$ cat src/rtl/data_ram_arbiter_pkg.sv
// Shared constants and types for the data RAM arbiter slice.
// Optional build macro: DATA_RAM_ARB_FIXED_PRIO_EN (fixed priority to A instead of round-robin).
package data_ram_pkg;

    localparam int C_DEF  = 32;
    localparam int AD_DEF = 5;
    localparam int DEPTH  = 2 ** AD_DEF;

    localparam logic ST_CLEAR = 1'b0;
    localparam logic ST_SERVE = 1'b1;

    typedef enum logic {
        S_CLEAR = ST_CLEAR,
        S_SERVE = ST_SERVE
    } state_t;

    typedef enum logic {
        SIDE_A = 1'b0,
        SIDE_B = 1'b1
    } side_t;

    // Row that follows 'row'; the counter wraps naturally at the top row.
    function automatic logic [AD_DEF-1:0] next_row(input logic [AD_DEF-1:0] row);
        return row + 1'b1;
    endfunction

endpackage

$ cat src/rtl/data_ram_arbiter_if.sv
// Bundle of requester A/B, read-return and RAM-port signals around the arbiter.
// master = requesters plus RAM model side, slave = the arbiter itself.
interface data_ram_arbiter_if
    import data_ram_pkg::*;
#(
    parameter int C  = C_DEF,
    parameter int AD = AD_DEF
);

    logic          req_a;
    logic          wr_a;
    logic [AD-1:0] addr_a;
    logic [C-1:0]  din_a;
    logic          gnt_a;
    logic          rvalid_a;

    logic          req_b;
    logic          wr_b;
    logic [AD-1:0] addr_b;
    logic [C-1:0]  din_b;
    logic          gnt_b;
    logic          rvalid_b;

    logic [C-1:0]  rdata;
    logic          busy;

    logic [C-1:0]  ram_din;
    logic [AD-1:0] ram_addr;
    logic          ram_wr;
    logic          ram_en;
    logic [C-1:0]  ram_dout;

    modport master (
        output req_a, wr_a, addr_a, din_a,
        output req_b, wr_b, addr_b, din_b,
        output ram_dout,
        input  gnt_a, rvalid_a, gnt_b, rvalid_b,
        input  rdata, busy,
        input  ram_din, ram_addr, ram_wr, ram_en
    );

    modport slave (
        input  req_a, wr_a, addr_a, din_a,
        input  req_b, wr_b, addr_b, din_b,
        input  ram_dout,
        output gnt_a, rvalid_a, gnt_b, rvalid_b,
        output rdata, busy,
        output ram_din, ram_addr, ram_wr, ram_en
    );

endinterface

$ cat src/rtl/data_ram_arbiter_rr.sv
// Two-way grant logic for the data RAM: round-robin by default,
// fixed priority to A when DATA_RAM_ARB_FIXED_PRIO_EN is defined.
module rr_arbiter2
    import data_ram_pkg::*;
(
    input  logic clk,
    input  logic rst,
    input  logic req_a,
    input  logic req_b,
    input  logic advance,
    output logic gnt_a,
    output logic gnt_b
);

`ifdef DATA_RAM_ARB_FIXED_PRIO_EN

    // No pointer state in this build; these inputs are intentionally ignored.
    logic unused_sigs;
    assign unused_sigs = ^{clk, rst, advance};

    assign gnt_a = req_a;
    assign gnt_b = req_b & ~req_a;

`else

    side_t rr_ptr_reg;
    side_t rr_ptr_next;

    // Grants depend only on requests and the pointer, never on advance,
    // so the advance feedback from the top cannot form a combinational loop.
    assign gnt_a = req_a & (~req_b | (rr_ptr_reg == SIDE_A));
    assign gnt_b = req_b & ~gnt_a;

    always_comb begin
        rr_ptr_next = rr_ptr_reg;
        if (advance) begin
            rr_ptr_next = gnt_a ? SIDE_B : SIDE_A;
        end
    end

    always_ff @(posedge clk) begin
        if (rst) begin
            rr_ptr_reg <= SIDE_A;
        end else begin
            rr_ptr_reg <= rr_ptr_next;
        end
    end

`endif

endmodule

$ cat src/rtl/data_ram_arbiter.sv
// Clears the single-port data RAM after reset, then shares it between A and B.
// Grant policy is selected by DATA_RAM_ARB_FIXED_PRIO_EN inside rr_arbiter2.
module data_ram_arbiter
    import data_ram_pkg::*;
#(
    parameter int C  = C_DEF,
    parameter int AD = AD_DEF
)(
    input  logic                clk,
    input  logic                rst,
    data_ram_arbiter_if.slave   bus
);

    localparam logic [AD-1:0] LAST_ROW = {AD{1'b1}};

    state_t        state_reg;
    state_t        state_next;
    logic [AD-1:0] clr_addr_reg;
    logic [AD-1:0] clr_addr_next;

    logic [AD-1:0] hold_addr_reg;
    logic [C-1:0]  hold_din_reg;
    logic          hold_wr_reg;

    logic          port_en_next;
    logic          port_wr_next;
    logic [AD-1:0] port_addr_next;
    logic [C-1:0]  port_din_next;

    logic          serve;
    logic          gnt_a;
    logic          gnt_b;
    logic [1:0]    gnt_vec;
    logic [1:0]    wr_vec;
    logic [1:0]    rvalid_vec;

    assign serve = (state_reg == S_SERVE);

    // Requests are masked during CLEAR so they stay pending without winning.
    rr_arbiter2 u_arb (
        .clk     (clk),
        .rst     (rst),
        .req_a   (bus.req_a & serve),
        .req_b   (bus.req_b & serve),
        .advance (gnt_a | gnt_b),
        .gnt_a   (gnt_a),
        .gnt_b   (gnt_b)
    );

    always_comb begin
        state_next     = state_reg;
        clr_addr_next  = clr_addr_reg;
        port_en_next   = 1'b0;
        port_wr_next   = hold_wr_reg;
        port_addr_next = hold_addr_reg;
        port_din_next  = hold_din_reg;
        case (state_reg)
            S_CLEAR: begin
                port_en_next   = 1'b1;
                port_wr_next   = 1'b1;
                port_addr_next = clr_addr_reg;
                port_din_next  = '0;
                clr_addr_next  = clr_addr_reg + 1'b1;
                if (clr_addr_reg == LAST_ROW) begin
                    state_next = S_SERVE;
                end
            end
            S_SERVE: begin
                if (gnt_a) begin
                    port_en_next   = 1'b1;
                    port_wr_next   = bus.wr_a;
                    port_addr_next = bus.addr_a;
                    port_din_next  = bus.din_a;
                end else if (gnt_b) begin
                    port_en_next   = 1'b1;
                    port_wr_next   = bus.wr_b;
                    port_addr_next = bus.addr_b;
                    port_din_next  = bus.din_b;
                end
            end
            default: begin
                state_next = S_CLEAR;
            end
        endcase
    end

    always_ff @(posedge clk) begin
        if (rst) begin
            state_reg     <= S_CLEAR;
            clr_addr_reg  <= '0;
            hold_addr_reg <= '0;
            hold_din_reg  <= '0;
            hold_wr_reg   <= 1'b1;
        end else begin
            state_reg    <= state_next;
            clr_addr_reg <= clr_addr_next;
            // Idle cycles replay the last address/data/op on the RAM pins.
            if (port_en_next) begin
                hold_addr_reg <= port_addr_next;
                hold_din_reg  <= port_din_next;
                hold_wr_reg   <= port_wr_next;
            end
        end
    end

    assign gnt_vec = {gnt_b, gnt_a};
    assign wr_vec  = {bus.wr_b, bus.wr_a};

    // Read results are tagged to the side granted one cycle earlier.
    generate
        for (genvar gi = 0; gi < 2; gi++) begin : g_rvalid
            logic rvalid_reg;
            always_ff @(posedge clk) begin
                if (rst) begin
                    rvalid_reg <= 1'b0;
                end else begin
                    rvalid_reg <= gnt_vec[gi] & ~wr_vec[gi];
                end
            end
            assign rvalid_vec[gi] = rvalid_reg;
        end
    endgenerate

    assign bus.gnt_a    = gnt_a;
    assign bus.gnt_b    = gnt_b;
    assign bus.rvalid_a = rvalid_vec[0];
    assign bus.rvalid_b = rvalid_vec[1];
    assign bus.rdata    = bus.ram_dout;
    assign bus.busy     = (state_reg == S_CLEAR);
    assign bus.ram_en   = port_en_next;
    assign bus.ram_wr   = port_wr_next;
    assign bus.ram_addr = port_addr_next;
    assign bus.ram_din  = port_din_next;

endmodule
$ cat src/flat_wrapper.sv
// flat-port wrapper written by rule: the top's interface ports become plain ports
module data_ram_arbiter_flat import data_ram_pkg::*;
#(
    parameter int C  = C_DEF,
    parameter int AD = AD_DEF
)
  (clk, rst, bus_req_a, bus_wr_a, bus_addr_a, bus_din_a, bus_req_b, bus_wr_b, bus_addr_b, bus_din_b, bus_ram_dout, bus_gnt_a, bus_rvalid_a, bus_gnt_b, bus_rvalid_b, bus_rdata, bus_busy, bus_ram_din, bus_ram_addr, bus_ram_wr, bus_ram_en);
  data_ram_arbiter_if #(.C(C), .AD(AD)) bus_i ();
  input  logic clk;
  input  logic rst;
  input wire logic [$bits(bus_i.req_a)-1:0] bus_req_a;
  input wire logic [$bits(bus_i.wr_a)-1:0] bus_wr_a;
  input wire logic [$bits(bus_i.addr_a)-1:0] bus_addr_a;
  input wire logic [$bits(bus_i.din_a)-1:0] bus_din_a;
  input wire logic [$bits(bus_i.req_b)-1:0] bus_req_b;
  input wire logic [$bits(bus_i.wr_b)-1:0] bus_wr_b;
  input wire logic [$bits(bus_i.addr_b)-1:0] bus_addr_b;
  input wire logic [$bits(bus_i.din_b)-1:0] bus_din_b;
  input wire logic [$bits(bus_i.ram_dout)-1:0] bus_ram_dout;
  output wire logic [$bits(bus_i.gnt_a)-1:0] bus_gnt_a;
  output wire logic [$bits(bus_i.rvalid_a)-1:0] bus_rvalid_a;
  output wire logic [$bits(bus_i.gnt_b)-1:0] bus_gnt_b;
  output wire logic [$bits(bus_i.rvalid_b)-1:0] bus_rvalid_b;
  output wire logic [$bits(bus_i.rdata)-1:0] bus_rdata;
  output wire logic [$bits(bus_i.busy)-1:0] bus_busy;
  output wire logic [$bits(bus_i.ram_din)-1:0] bus_ram_din;
  output wire logic [$bits(bus_i.ram_addr)-1:0] bus_ram_addr;
  output wire logic [$bits(bus_i.ram_wr)-1:0] bus_ram_wr;
  output wire logic [$bits(bus_i.ram_en)-1:0] bus_ram_en;
  assign bus_i.req_a = bus_req_a;
  assign bus_i.wr_a = bus_wr_a;
  assign bus_i.addr_a = bus_addr_a;
  assign bus_i.din_a = bus_din_a;
  assign bus_i.req_b = bus_req_b;
  assign bus_i.wr_b = bus_wr_b;
  assign bus_i.addr_b = bus_addr_b;
  assign bus_i.din_b = bus_din_b;
  assign bus_i.ram_dout = bus_ram_dout;
  assign bus_gnt_a = bus_i.gnt_a;
  assign bus_rvalid_a = bus_i.rvalid_a;
  assign bus_gnt_b = bus_i.gnt_b;
  assign bus_rvalid_b = bus_i.rvalid_b;
  assign bus_rdata = bus_i.rdata;
  assign bus_busy = bus_i.busy;
  assign bus_ram_din = bus_i.ram_din;
  assign bus_ram_addr = bus_i.ram_addr;
  assign bus_ram_wr = bus_i.ram_wr;
  assign bus_ram_en = bus_i.ram_en;
  data_ram_arbiter #(.C(C), .AD(AD)) u_core (.clk(clk), .rst(rst), .bus(bus_i));
endmodule
$ cat config.mk
export PLATFORM = asap7
export DESIGN_NAME = data_ram_arbiter_flat
export DESIGN_NICKNAME = d
export VERILOG_FILES = /design/src/rtl/data_ram_arbiter_pkg.sv /design/src/rtl/data_ram_arbiter_if.sv /design/src/rtl/data_ram_arbiter_rr.sv /design/src/rtl/data_ram_arbiter.sv /design/src/flat_wrapper.sv
export SDC_FILE = /design/constraint.sdc
export NUM_CORES = 1
export LEC_CHECK = 0
export BUFFER_PORTS_ARGS = -buffer_cell BUFx2_ASAP7_75t_R
export CAP_MARGIN = 20
export CORE_UTILIZATION = 42
export CORNER = TC
export DETAILED_ROUTE_END_ITERATION = 10
export PLACE_DENSITY_LB_ADDON = 0.25
export SYNTH_ARGS = -nofsm -noshare
export SYNTH_HDL_FRONTEND = slang
export SYNTH_HIERARCHICAL = 1
export SYNTH_MINIMUM_KEEP_SIZE = 0
export SYNTH_SLANG_ARGS = --single-unit
$ cat constraint.sdc
# times in ps, capacitances in fF
create_clock -name clk -period 740 [get_ports clk]
set_clock_uncertainty 10 [all_clocks]
set_input_delay 37 -clock clk [delete_from_list [all_inputs] [get_ports clk]]
set_output_delay 37 -clock clk [all_outputs]
set_load 1 [all_outputs]
Word level (Yosys, flattened, before mapping) --
Index checks and enable logic that the tools add are counted.
Word-level totals: flip-flop bits (word level) 47, input port bits 112, output and inout port bits 76, logic and storage cells 39
Operators by class: $add $sub $neg 1, eq/ne operators 1, mux-type cells 15, bitwise operators 14
Operators by type and width (number):
- $mux W32 | 2
- $pmux W32 S2 | 1
- $mux W5 | 2
- $pmux W5 S2 | 1
- $mux W1 | 7
- $and A1 B1 Y1 | 6
- $not A1 Y1 | 6
- $add A5 B1 Y5 const B | 1
- $eq A5 B5 Y1 const B | 1
- $pmux W1 S2 | 2
- $or A1 B1 Y1 | 2

Depth between registers and ports, before layout --
Gate-level depths: netlist of run 1.
depth in word-level cells 9, mapped depth 11, depth with buffers taken out 8

By module --
Netlist of run 1, hierarchy kept.
Modules (own cells, without submodules):
- data_ram_arbiter | instances 1, cells each 335, area each 40.197 um2, seq. area each 13.414 um2
- rr_arbiter2 | instances 1, cells each 8, area each 0.919 um2, seq. area each 0.292 um2

Worst setup path after synthesis of run 1 --
OpenSTA, ideal clock, no wires.
path kind flip-flop to output port, start register u_core.state_reg (netlist: u_core/serve), end output port bus_ram_din[12], arrival 342.1 ps, data required time 693.0 ps, setup slack 350.9 ps, stages on the path, launching flop included 12, buffers on the path 4, cell sequence DFFHQNx1 INVx1 BUFx2 BUFx2 AND2x2 INVx2 AOI21x1 BUFx3 BUFx6f NOR2x1 OR3x1 OA211x2
Between the ends: word-level cells in the longest chain between the ends 9, elaborated cells on any way between the ends 11, classes of those cells mux (3); bitwise (8)
RTL lines:
- from (decl) | line data_ram_arbiter.sv:16 | state_t state_reg;
- from (signal assigned) | line data_ram_arbiter.sv:95 | state_reg <= state_next;
- $and A1 B1 Y1 | line data_ram_arbiter.sv:44 | .req_b (bus.req_b & serve),
- $not A1 Y1 | line data_ram_arbiter_rr.sv:31 | assign gnt_a = req_a & (~req_b | (rr_ptr_reg == SIDE_A));
- $or A1 B1 Y1 | line data_ram_arbiter_rr.sv:31
- $and A1 B1 Y1 | line data_ram_arbiter_rr.sv:31
- $not A1 Y1 | line data_ram_arbiter_rr.sv:32 | assign gnt_b = req_b & ~gnt_a;
- $and A1 B1 Y1 (*) | line data_ram_arbiter_rr.sv:32
- net bus_gnt_b | line flat_wrapper.sv:22 | output wire logic [$bits(bus_i.gnt_b)-1:0] bus_gnt_b;
- $mux W32 (*) | line data_ram_arbiter.sv:74 | end else if (gnt_b) begin
- $mux W32 (*) | line data_ram_arbiter.sv:69 | if (gnt_a) begin
- $pmux W32 S2 (*) | line data_ram_arbiter.sv:57 | case (state_reg)
- to (decl) | line flat_wrapper.sv:26 | output wire logic [$bits(bus_i.ram_din)-1:0] bus_ram_din;
The timed path passes the listed nets; every way through them passes the cells marked *.

Final worst setup path of run 1 --
start register u_core.state_reg (netlist: u_core/serve), end output port bus_ram_addr[3]
Between the ends: word-level cells in the longest chain between the ends 9, elaborated cells on any way between the ends 11, classes of those cells mux (3); bitwise (8)
RTL lines:
- $and A1 B1 Y1 | line data_ram_arbiter.sv:44
- $not A1 Y1 | line data_ram_arbiter_rr.sv:31
- $or A1 B1 Y1 | line data_ram_arbiter_rr.sv:31
- $and A1 B1 Y1 | line data_ram_arbiter_rr.sv:31
- $not A1 Y1 | line data_ram_arbiter_rr.sv:32
- $and A1 B1 Y1 | line data_ram_arbiter_rr.sv:32
- $mux W5 | line data_ram_arbiter.sv:74
- $mux W5 | line data_ram_arbiter.sv:69
- $pmux W5 S2 (*) | line data_ram_arbiter.sv:57
- to (decl) | line flat_wrapper.sv:27 | output wire logic [$bits(bus_i.ram_addr)-1:0] bus_ram_addr;
Mark *: on every way between the ends. The rest lies on a longest branch, timed or not.

==> results of run 1 <==
==> routing by layer <==
metal | track usage (%) | up-vias | part of all wire (%)
M2 | 16.9 | 1717 | 35
M5 | 3.77 | 14 | 8.5
M7 | 0 | - | 0
M6 | 0.321 | 0 | 0.21
M1 | - | 1364 | -
M4 | 4.34 | 112 | 14
M3 | 15.1 | 250 | 43
==> power groups by stage <==
stage	Sequential [mW]	Combinational [mW]	Clock, mW
after floorplan	0.0792	0.00633	0
after global placement	0.0793	0.0117	0
after detailed placement	0.0793	0.0117	0
after CTS	0.0758	0.0144	0.0373
after global routing	0.0759	0.0150	0.0394
final	0.0759	0.0144	0.0367
==> cells by family (layout without fill, tap and decap cells) <==
kind of cell    after synthesis  after routing  share of synthesized area [%]
compound gates               74             74                           20.8
xor+xnor                      1              1                          0.390
buf+inv                      73            177                           13.2
flops                        47             47                           33.3
simple gates                148            148                           32.3
==> worst register-to-register path, stage by stage (launching register included) <==
cell and delay [ps]:
DFFHQNx1 106, INVx1 80, AND2x2 49, INVx2 11, OA21x2 83, INVx2 108, OA211x2 101, OAI22x1 21
AND2x4 24
==> Yosys cell counts <==
cell type  count  area, µm²
BUFx2         48       3.50
AND3x1        13       1.14
BUFx6f         4      0.583
OR2x2          3      0.262
OA31x2         1      0.219
XOR2x2         1      0.160
AO21x1         4      0.350
AND2x2        35       3.06
INVx2          2      0.117
AOI21x1        2      0.233
INVx1         11      0.481
BUFx3          6      0.525
OR4x1          2      0.204
NAND2x1       11      0.962
OA211x2       55       6.42
BUFx4f         2      0.233
OA21x2         9      0.919
OAI21x1        1      0.117
OA22x2         1      0.146
OR5x1          2      0.233
AND2x4         1      0.146
OAI22x1        1      0.146
NOR2x1        40       3.50
DFFHQNx1      47       13.7
OR3x1         29       2.54
AND4x1         7      0.714
OR3x2          5      0.510
==> path summary, 6_finish.rpt <==
path	start	endpoint	slack, ps	depth (start not counted)
setup / recovery	u_core/serve	bus_ram_addr[3]	52	8
hold / removal	bus_addr_a[3]	u_core/hold_addr_reg[3]	6	4
setup reg to reg	u_core/serve	u_core/hold_addr_reg[3]	141	8
hold reg to reg	u_core/clr_addr_reg[4]	u_core/serve	67	2
==> through the flow <==
step	setup WS, ps	area (µm²)	instances	utilization (%)
3_3_place_gp	136	47.6	481	49.8
6_report	51.6	50.5	519	52.8
5_1_grt	14.6	50.5	519	52.8
2_1_floorplan	351	41.1	343	-
4_1_cts	60.5	50.5	519	52.8
3_5_place_dp	128	47.6	481	49.8
==> cell usage in the layout (no fill, tap or decap) <==
master,n
OA211x2,55
AND2x4,1
INVx2,2
OA22x2,1
OR3x2,5
OR3x1,29
NOR2x1,40
OA21x2,9
AOI21x1,2
BUFx2,159
AND3x1,13
AND2x2,35
AND4x1,7
BUFx4f,2
OR5x1,2
BUFx3,3
OR4x1,2
OAI22x1,1
XOR2x2,1
AO21x1,4
INVx1,11
DFFHQNx1,47
OAI21x1,1
OA31x2,1
NAND2x1,11
OR2x2,3
==> cell type report <==
| type | instances | area [µm²] | area share (%) |
|---|---|---|---|
| Tap cell | 72 | 2.10 | 4.16 |
| Sequential cell | 47 | 13.7 | 27.2 |
| Timing Repair Buffer | 156 | 11.4 | 22.6 |
| Clock buffer | 8 | 0.671 | 1.33 |
| Inverter | 13 | 0.598 | 1.18 |
| Multi-Input combinational cell | 223 | 22.0 | 43.5 |
==> what timing repair did <==
action / in CTS / in global routing
hold endpoints to repair: 29 / 0
setup buffers: 0 / 0
setup endpoints to repair: 0 / 0
hold buffers: 30 / 0
==> impl_metrics.tcl, run 1 <==
set metrics [dict create \
    ir_drop_mv 0.724 \
    critical_path.top_delay_family "buffers and inverters" \
    worstHoldPathType "in -> reg" \
    cts_resized 0 \
    required_ps 693 \
    finalCritPeriodShare_pct 93.0 \
    hold_ws_ps 5.85 \
    grt_max_degree 59 \
    n_antenna_cell 0 \
    cts_root_buf "BUFx2" \
    power_frac_clock_pct 28.9 \
    wl_m2_um 337 \
    largest_register_ffs 32 \
    arrival_ps 641 \
    core.rowCount 36 \
    dr_total_vias 3457 \
    cts.htree.levels 2 \
    cts_buffer_depth 2 \
    grt.total_usage_pct 8.15 \
    p_sw_share_pct 23.0 \
    globalplace.congestion 0.527 \
    drc 0 \
    fin_crit_ps 688 \
    m4WireLength_um 132 \
    fillCellCount 556 \
    wl_per_cell_um 1.86 \
    setup_viol 0 \
    finalWirelength_um 964 \
    initialDrtViolationCount 47 \
    yosys.cell_types.count 27 \
    timing.setup.tns_ps 0 \
    rsz0062_at_grt "false" \
    synthesis.nets 455 \
    worstMarginPinSlew_ps 192 \
    clock.fmax_ghz 1.45 \
    numCtsBuffers 5 \
    synth_warnings 34 \
    viasPerCell 6.66 \
    worst-path-buf-inv 4 \
    max-cap-violations 0 \
    critPathSlowestCell "DFFHQNx1" \
    intPower_mw 0.0976 \
    start_util_pct 43.0 \
    p_comb_share_pct 11.3 \
    grt_pass1_vias 3418 \
    synth_area_per_cell_um2 0.120 \
    slew_headroom_pct 40.2 \
    first_pass_iters 4 \
    drtAntennaViolNets 0 \
    startpoint_type "flip-flop" \
    worstSetupEndpointType "primary output" \
    layout.nets 558 \
    path_class "reg -> out" \
    synth_seq_cells 47 \
    cts_sinks 47 \
    portBuffers 123 \
    drive_gt1_share_pct 62.0 \
    area_delta_synth_final_pct 22.7 \
    cts_tree "built" \
    p_per_area_nw_per_um2 2510 \
    die_area_um2 141 \
    path_cells "INVx1, AND2x2, INVx2, OA21x2, INVx2, OA211x2, OAI22x1, BUFx2" \
    dieWidth_um 11.9 \
    p_seq_share_pct 59.8 \
    path_clk_slew_ps 42 \
    core_um2 95.5 \
    ios 188 \
    dp_hpwl_um 708 \
    yosysSeqAreaShare_pct 33.3 \
    crit_top_cell "INVx2" \
    worstPathMaxFanout 58 \
    die_y_um 11.9 \
    grt_pass1_wl_um 1490 \
    finalHoldViolCount 0 \
    finalMaxSlewViolations 0 \
    synth_area_um2 41.1 \
    wl_m3_um 410 \
    status "finished clean" \
    cellLeakagePower_nw 54.0 \
    grt_overflow 0 \
    clkLatencyLatePin_ps 56 \
    total_power_mw 0.127 \
    p_sw_mw 0.0292 \
    cpPeakStageDelay_ps 106 \
    synthesis.instances 343 \
]
Power figures use the tool's default switching activity.
==> inputs of run 2 (changes only) <==
==> constraint.sdc (replaced) <==
# times in ps, capacitances in fF
create_clock -name clk -period 740 [get_ports clk]
set_clock_uncertainty 10 [all_clocks]
set_input_delay 0 -clock clk [delete_from_list [all_inputs] [get_ports clk]]
set_output_delay 0 -clock clk [all_outputs]
set_load 1 [all_outputs]
==> run 2 against run 1 <==
Global-route usage rose by 0.76 points. First-iteration DRC count grew 98%. Combinational power rose by 55%. Critical path type unchanged. Largest cell class unchanged.
==> impl_metrics.tcl, run 2 (synthesis results as in run 1) <==
set metrics [dict create \
    status "finished clean" \
    path_cells "INVx1, AND2x2, INVx2, OA21x2, INVx2, OA211x2, OAI22x1, BUFx2" \
    setup_viol 0 \
    worst-path-buf-inv 4 \
    initialDrtViolationCount 93 \
    largest_register_ffs 32 \
    arrival_ps 642 \
    grt.total_usage_pct 8.91 \
    dr_total_vias 4022 \
    dieWidth_um 11.9 \
    drive_gt1_share_pct 70.0 \
    m4WireLength_um 141 \
    grt_pass1_wl_um 1660 \
    cts_tree "built" \
    worstPathMaxFanout 58 \
    holdCritStartpoint "bus_addr_a[4]" \
    path_class "reg -> out" \
    core_um2 95.5 \
    cpPeakStageDelay_ps 113 \
    finalCritPeriodShare_pct 88.0 \
    dp_hpwl_um 705 \
    critical_path.top_delay_family "buffers and inverters" \
    finalWirelength_um 1100 \
    cts.htree.levels 2 \
    path_clk_slew_ps 40 \
    finalHoldViolCount 0 \
    startpoint_type "flip-flop" \
    start_util_pct 43.0 \
    final_cell_mix "BUFx2 (278), OA211x2 (55), DFFHQNx1 (47), NOR2x1 (40), AND2x2 (35)" \
    fillCellCount 574 \
    grt_pass1_vias 3835 \
    die_area_um2 141 \
    globalplace.congestion 0.527 \
    final_common_cell "BUFx2" \
    worstHoldPathType "in -> reg" \
    pre_cts_slack_ps 145 \
    cts_buffer_depth 2 \
    register_area_um2 13.7 \
    slew_headroom_pct 41.7 \
    finalMaxSlewViolations 0 \
    cellLeakagePower_nw 65.5 \
    rsz0062_at_grt "false" \
    worstSetupEndpointType "primary output" \
    first_pass_iters 4 \
    cts_sinks 47 \
    critPathSlowestCell "INVx2" \
    drc 0 \
    layout_setup_ws_ps 88.5 \
    timing.setup.tns_ps 0 \
    r2r_start "u_core/serve" \
    worstMarginPinSlew_ps 186 \
    crit_top_cell "INVx2" \
    cts_resized 0 \
    p_per_area_nw_per_um2 2300 \
    wl_per_cell_um 1.72 \
    layout.nets 679 \
    multi_input_area_um2 22.0 \
    viasPerCell 6.29 \
    die_y_um 11.9 \
    required_ps 730 \
    n_antenna_cell 0 \
    drtAntennaViolNets 0 \
    portBuffers 123 \
    numCtsBuffers 5 \
    clkLatencyLatePin_ps 56 \
    ir_drop_mv 0.938 \
    startpoint "u_core/serve" \
    grt_overflow 0 \
    wl_m2_um 365 \
    core.rowCount 36 \
    postLayoutCoreUtil_pct 62.2 \
    fin_crit_ps 652 \
    cts_root_buf "BUFx2" \
    max-cap-violations 0 \
    area_delta_synth_final_pct 44.5 \
    ios 188 \
    postCtsSetupBuffers 0 \
    grt_max_degree 59 \
    clock.fmax_ghz 1.53 \
    wl_m3_um 502 \
]
==> run 2: changes by cell type in the layout (fill, tap and decap cells not counted) <==
cell | previous run | this run
BUFx4f | 2 | 1
BUFx3 | 3 | 2
BUFx2 | 159 | 278
BUFx6f | 0 | 2
BUFx10 | 0 | 1
==> run 2: area by class of cell <==
type	instances	area share [%]
Multi-Input combinational cell	223	37.0
Inverter	13	1.01
Timing Repair Buffer	277	34.3
Clock buffer	7	1.15
Tap cell	72	3.53
Sequential cell	47	23.1
==> run 2: timing repair <==
item,in CTS,in global routing
hold endpoints to repair,74,40
endpoints found under the setup margin,0,0
hold buffers,103,47
==> run 2: report_power, final <==
part           switching, mW  total (mW)  internal [mW]
clock network         0.0234      0.0384         0.0150
logic                0.00726      0.0223         0.0149
registers           0.000744      0.0759         0.0751
total                 0.0314       0.137          0.105
==> run 2: final timing paths <==
path                        endpoint  slack, ps  cells past startpoint
min reg2reg   u_core/clr_addr_reg[3]         66                      2
min          u_core/hold_addr_reg[4]          2                      4
max reg2reg  u_core/hold_addr_reg[3]        119                      9
max                  bus_ram_addr[3]         88                      8
==> run 2: tightest hold or removal path, cell delays in order <==
cell     delay, ps
BUFx2           15
OA21x2          23
OA211x2         31
BUFx2           18
==> run 2: routing by layer <==
metal | GRT usage [%] | share of wire, % | up-vias
M5 | 3.65 | 8.0 | 2
M7 | 0 | 0 | -
M3 | 17.8 | 46 | 326
M4 | 4.22 | 13 | 115
M2 | 17.9 | 33 | 1974
M1 | - | - | 1605
M6 | 0.321 | 0 | 0
==> run 2: metrics by stage <==
step	power (mW)	instances	area, µm²	hold slack (ps)
6_report	0.137	639	59.4	2.17
5_1_grt	0.140	639	59.4	0.179
4_1_cts	0.133	592	56.0	-11.4
3_5_place_dp	0.0911	482	47.8	-9.98
3_3_place_gp	0.0911	481	47.7	-9.98
2_1_floorplan	0.0856	343	41.1	-15.3
==> inputs of run 3 (changes only) <==
--- a/config.mk
+++ b/config.mk
@@ -12,2 +12,3 @@
 export DETAILED_ROUTE_END_ITERATION = 10
+export HOLD_SLACK_MARGIN = 12.0
 export PLACE_DENSITY_LB_ADDON = 0.25
==> constraint.sdc (replaced) <==
# times in ps, capacitances in fF
create_clock -name clk -period 740 [get_ports clk]
set_clock_uncertainty 10 [all_clocks]
set_input_delay 111 -clock clk [delete_from_list [all_inputs] [get_ports clk]]
set_output_delay 111 -clock clk [all_outputs]
set_load 1 [all_outputs]
==> run 3 against run 2 <==
Design area is 19% lower. Maximum frequency decreased by 5.3%. Clock power down 21%. Die area stayed put. Register-to-register slack better by 93 ps. Clock-buffer cell count shrank 1. Worst hold slack gained 57 ps. Largest cell class unchanged.
==> impl_metrics.tcl, run 3 (synthesis results as in run 1) <==
set metrics [dict create \
    cts_sinks 47 \
    cts_tree "built" \
    startpoint_type "flip-flop" \
    register_area_um2 13.7 \
    drtAntennaViolNets 0 \
    fin_crit_ps 688 \
    dp_cells 481 \
    ios 188 \
    worstMarginPinSlew_ps 170 \
    grt_util_m4_pct 4.11 \
    wl_per_cell_um 1.92 \
    layout.nets 528 \
    n_antenna_cell 0 \
    drive_gt1_share_pct 59.3 \
    largest_register_ffs 32 \
    numCtsBuffers 5 \
    grtUsagem3_pct 14.8 \
    die_y_um 11.9 \
    postLayoutCoreUtil_pct 50.3 \
    multi_input_area_um2 22.0 \
    dr_total_vias 3302 \
    stdcell_area_um2 48.1 \
    final_cell_mix "BUFx2 (129), OA211x2 (55), DFFHQNx1 (47), NOR2x1 (40), AND2x2 (35)" \
    finalMaxSlewViolations 0 \
    hold_ws_ps 59.4 \
    p_per_area_nw_per_um2 2450 \
    finalCritPeriodShare_pct 93.0 \
    postCtsSetupBuffers 0 \
    crit_top_cell "INVx2" \
    critPathSlowestCell "DFFHQNx1" \
    grt_pass1_wl_um 1450 \
    worst-path-buf-inv 4 \
    die_area_um2 141 \
    viasPerCell 6.78 \
    cts_resized 1 \
    cts_buffer_depth 2 \
    critical_path.top_delay_family "compound AO/OA/AOI/OAI gates" \
    cpPeakStageDelay_ps 109 \
    dieWidth_um 11.9 \
    layout.cells.non_filler 487 \
    status "finished clean" \
    grtUsagem2_pct 16.4 \
    drc 0 \
    globalplace.congestion 0.516 \
    cellLeakagePower_nw 51.8 \
    setup_viol 0 \
    dp_hpwl_um 678 \
    clock.fmax_ghz 1.45 \
    grt_max_degree 59 \
    arrival_ps 567 \
    worstHoldPathType "in -> reg" \
    p_sw_share_pct 22.8 \
    worstPathMaxFanout 58 \
    start_util_pct 43.0 \
    core.rowCount 36 \
    required_ps 619 \
    grt.total_usage_pct 7.93 \
    cts_root_buf "BUFx2" \
    total_power_mw 0.118 \
    path_class "reg -> out" \
    path_cells "INVx2, AND2x2, INVx2, OA21x2, INVx4, OA211x2, OAI22x1, BUFx2" \
    hold_buffers 0 \
    portBuffers 123 \
    core_um2 95.5 \
    fillCellCount 535 \
    ir_drop_mv 0.790 \
    layout_setup_ws_ps 51.7 \
    p_comb_share_pct 9.9 \
    path_clk_slew_ps 39 \
    placed_area_um2 47.6 \
    max-cap-violations 0 \
    finalHoldViolCount 0 \
    slew_headroom_pct 46.9 \
    rsz0062_at_grt "false" \
    p_sw_mw 0.0268 \
    first_pass_iters 4 \
    initialDrtViolationCount 56 \
    intPower_mw 0.0909 \
    grt_overflow 0 \
    p_seq_share_pct 64.4 \
    worstSetupEndpointType "primary output" \
    power_frac_clock_pct 25.6 \
    final_common_cell "BUFx2" \
    timing.setup.tns_ps 0 \
    globalRoute.busiestLayer "M2" \
    area_delta_synth_final_pct 16.9 \
    clkLatencyLatePin_ps 54 \
    finalWirelength_um 936 \
    grt_pass1_vias 3265 \
    pre_cts_slack_ps 48.3 \
    cts.htree.levels 2 \
]
==> run 3: cell types whose count changed in the layout (fill, tap and decap cells not counted), sizes merged <==
| cell | change |
|---|---|
| BUF | -152 |
==> run 3: final cells by class <==
cell class | count | share of cell area [%]
Clock buffer | 6 | 0.910
Multi-Input combinational cell | 223 | 45.7
Inverter | 13 | 1.33
Tap cell | 72 | 4.37
Timing Repair Buffer | 126 | 19.2
Sequential cell | 47 | 28.5
==> run 3: final timing paths <==
path	cells past startpoint	startpoint	slack, ps	to
setup / recovery	8	u_core/serve	52	bus_ram_addr[3]
hold / removal	2	rst	59	u_core/serve
setup reg to reg	8	u_core/serve	212	u_core/hold_addr_reg[3]
hold reg to reg	2	u_core/clr_addr_reg[4]	65	u_core/serve
==> run 3: power by group through the flow <==
stage	sequential, mW	clock (mW)	combinational, mW
floorplan	0.0792	0	0.00633
global placement	0.0793	0	0.0117
detailed placement	0.0793	0	0.0117
CTS	0.0759	0.0309	0.0117
global route	0.0759	0.0329	0.0123
finish	0.0759	0.0302	0.0117
==> run 3: worst register-to-register path: cells and delay by family (launching register included) <==
kind | cells | stage delay [ps]
compound gates | 3 | 191
simple gates | 2 | 66
buf+inv | 3 | 146
flops | 1 | 109
==> run 3: per-layer routing <==
metal	routed length (µm)	vias up	share of wire, %
M1	-	1302	-
M6	2	0	0.21
M3	391	221	42
M4	108	107	12
M5	84	14	9.0
M7	0	-	0
M2	349	1658	37
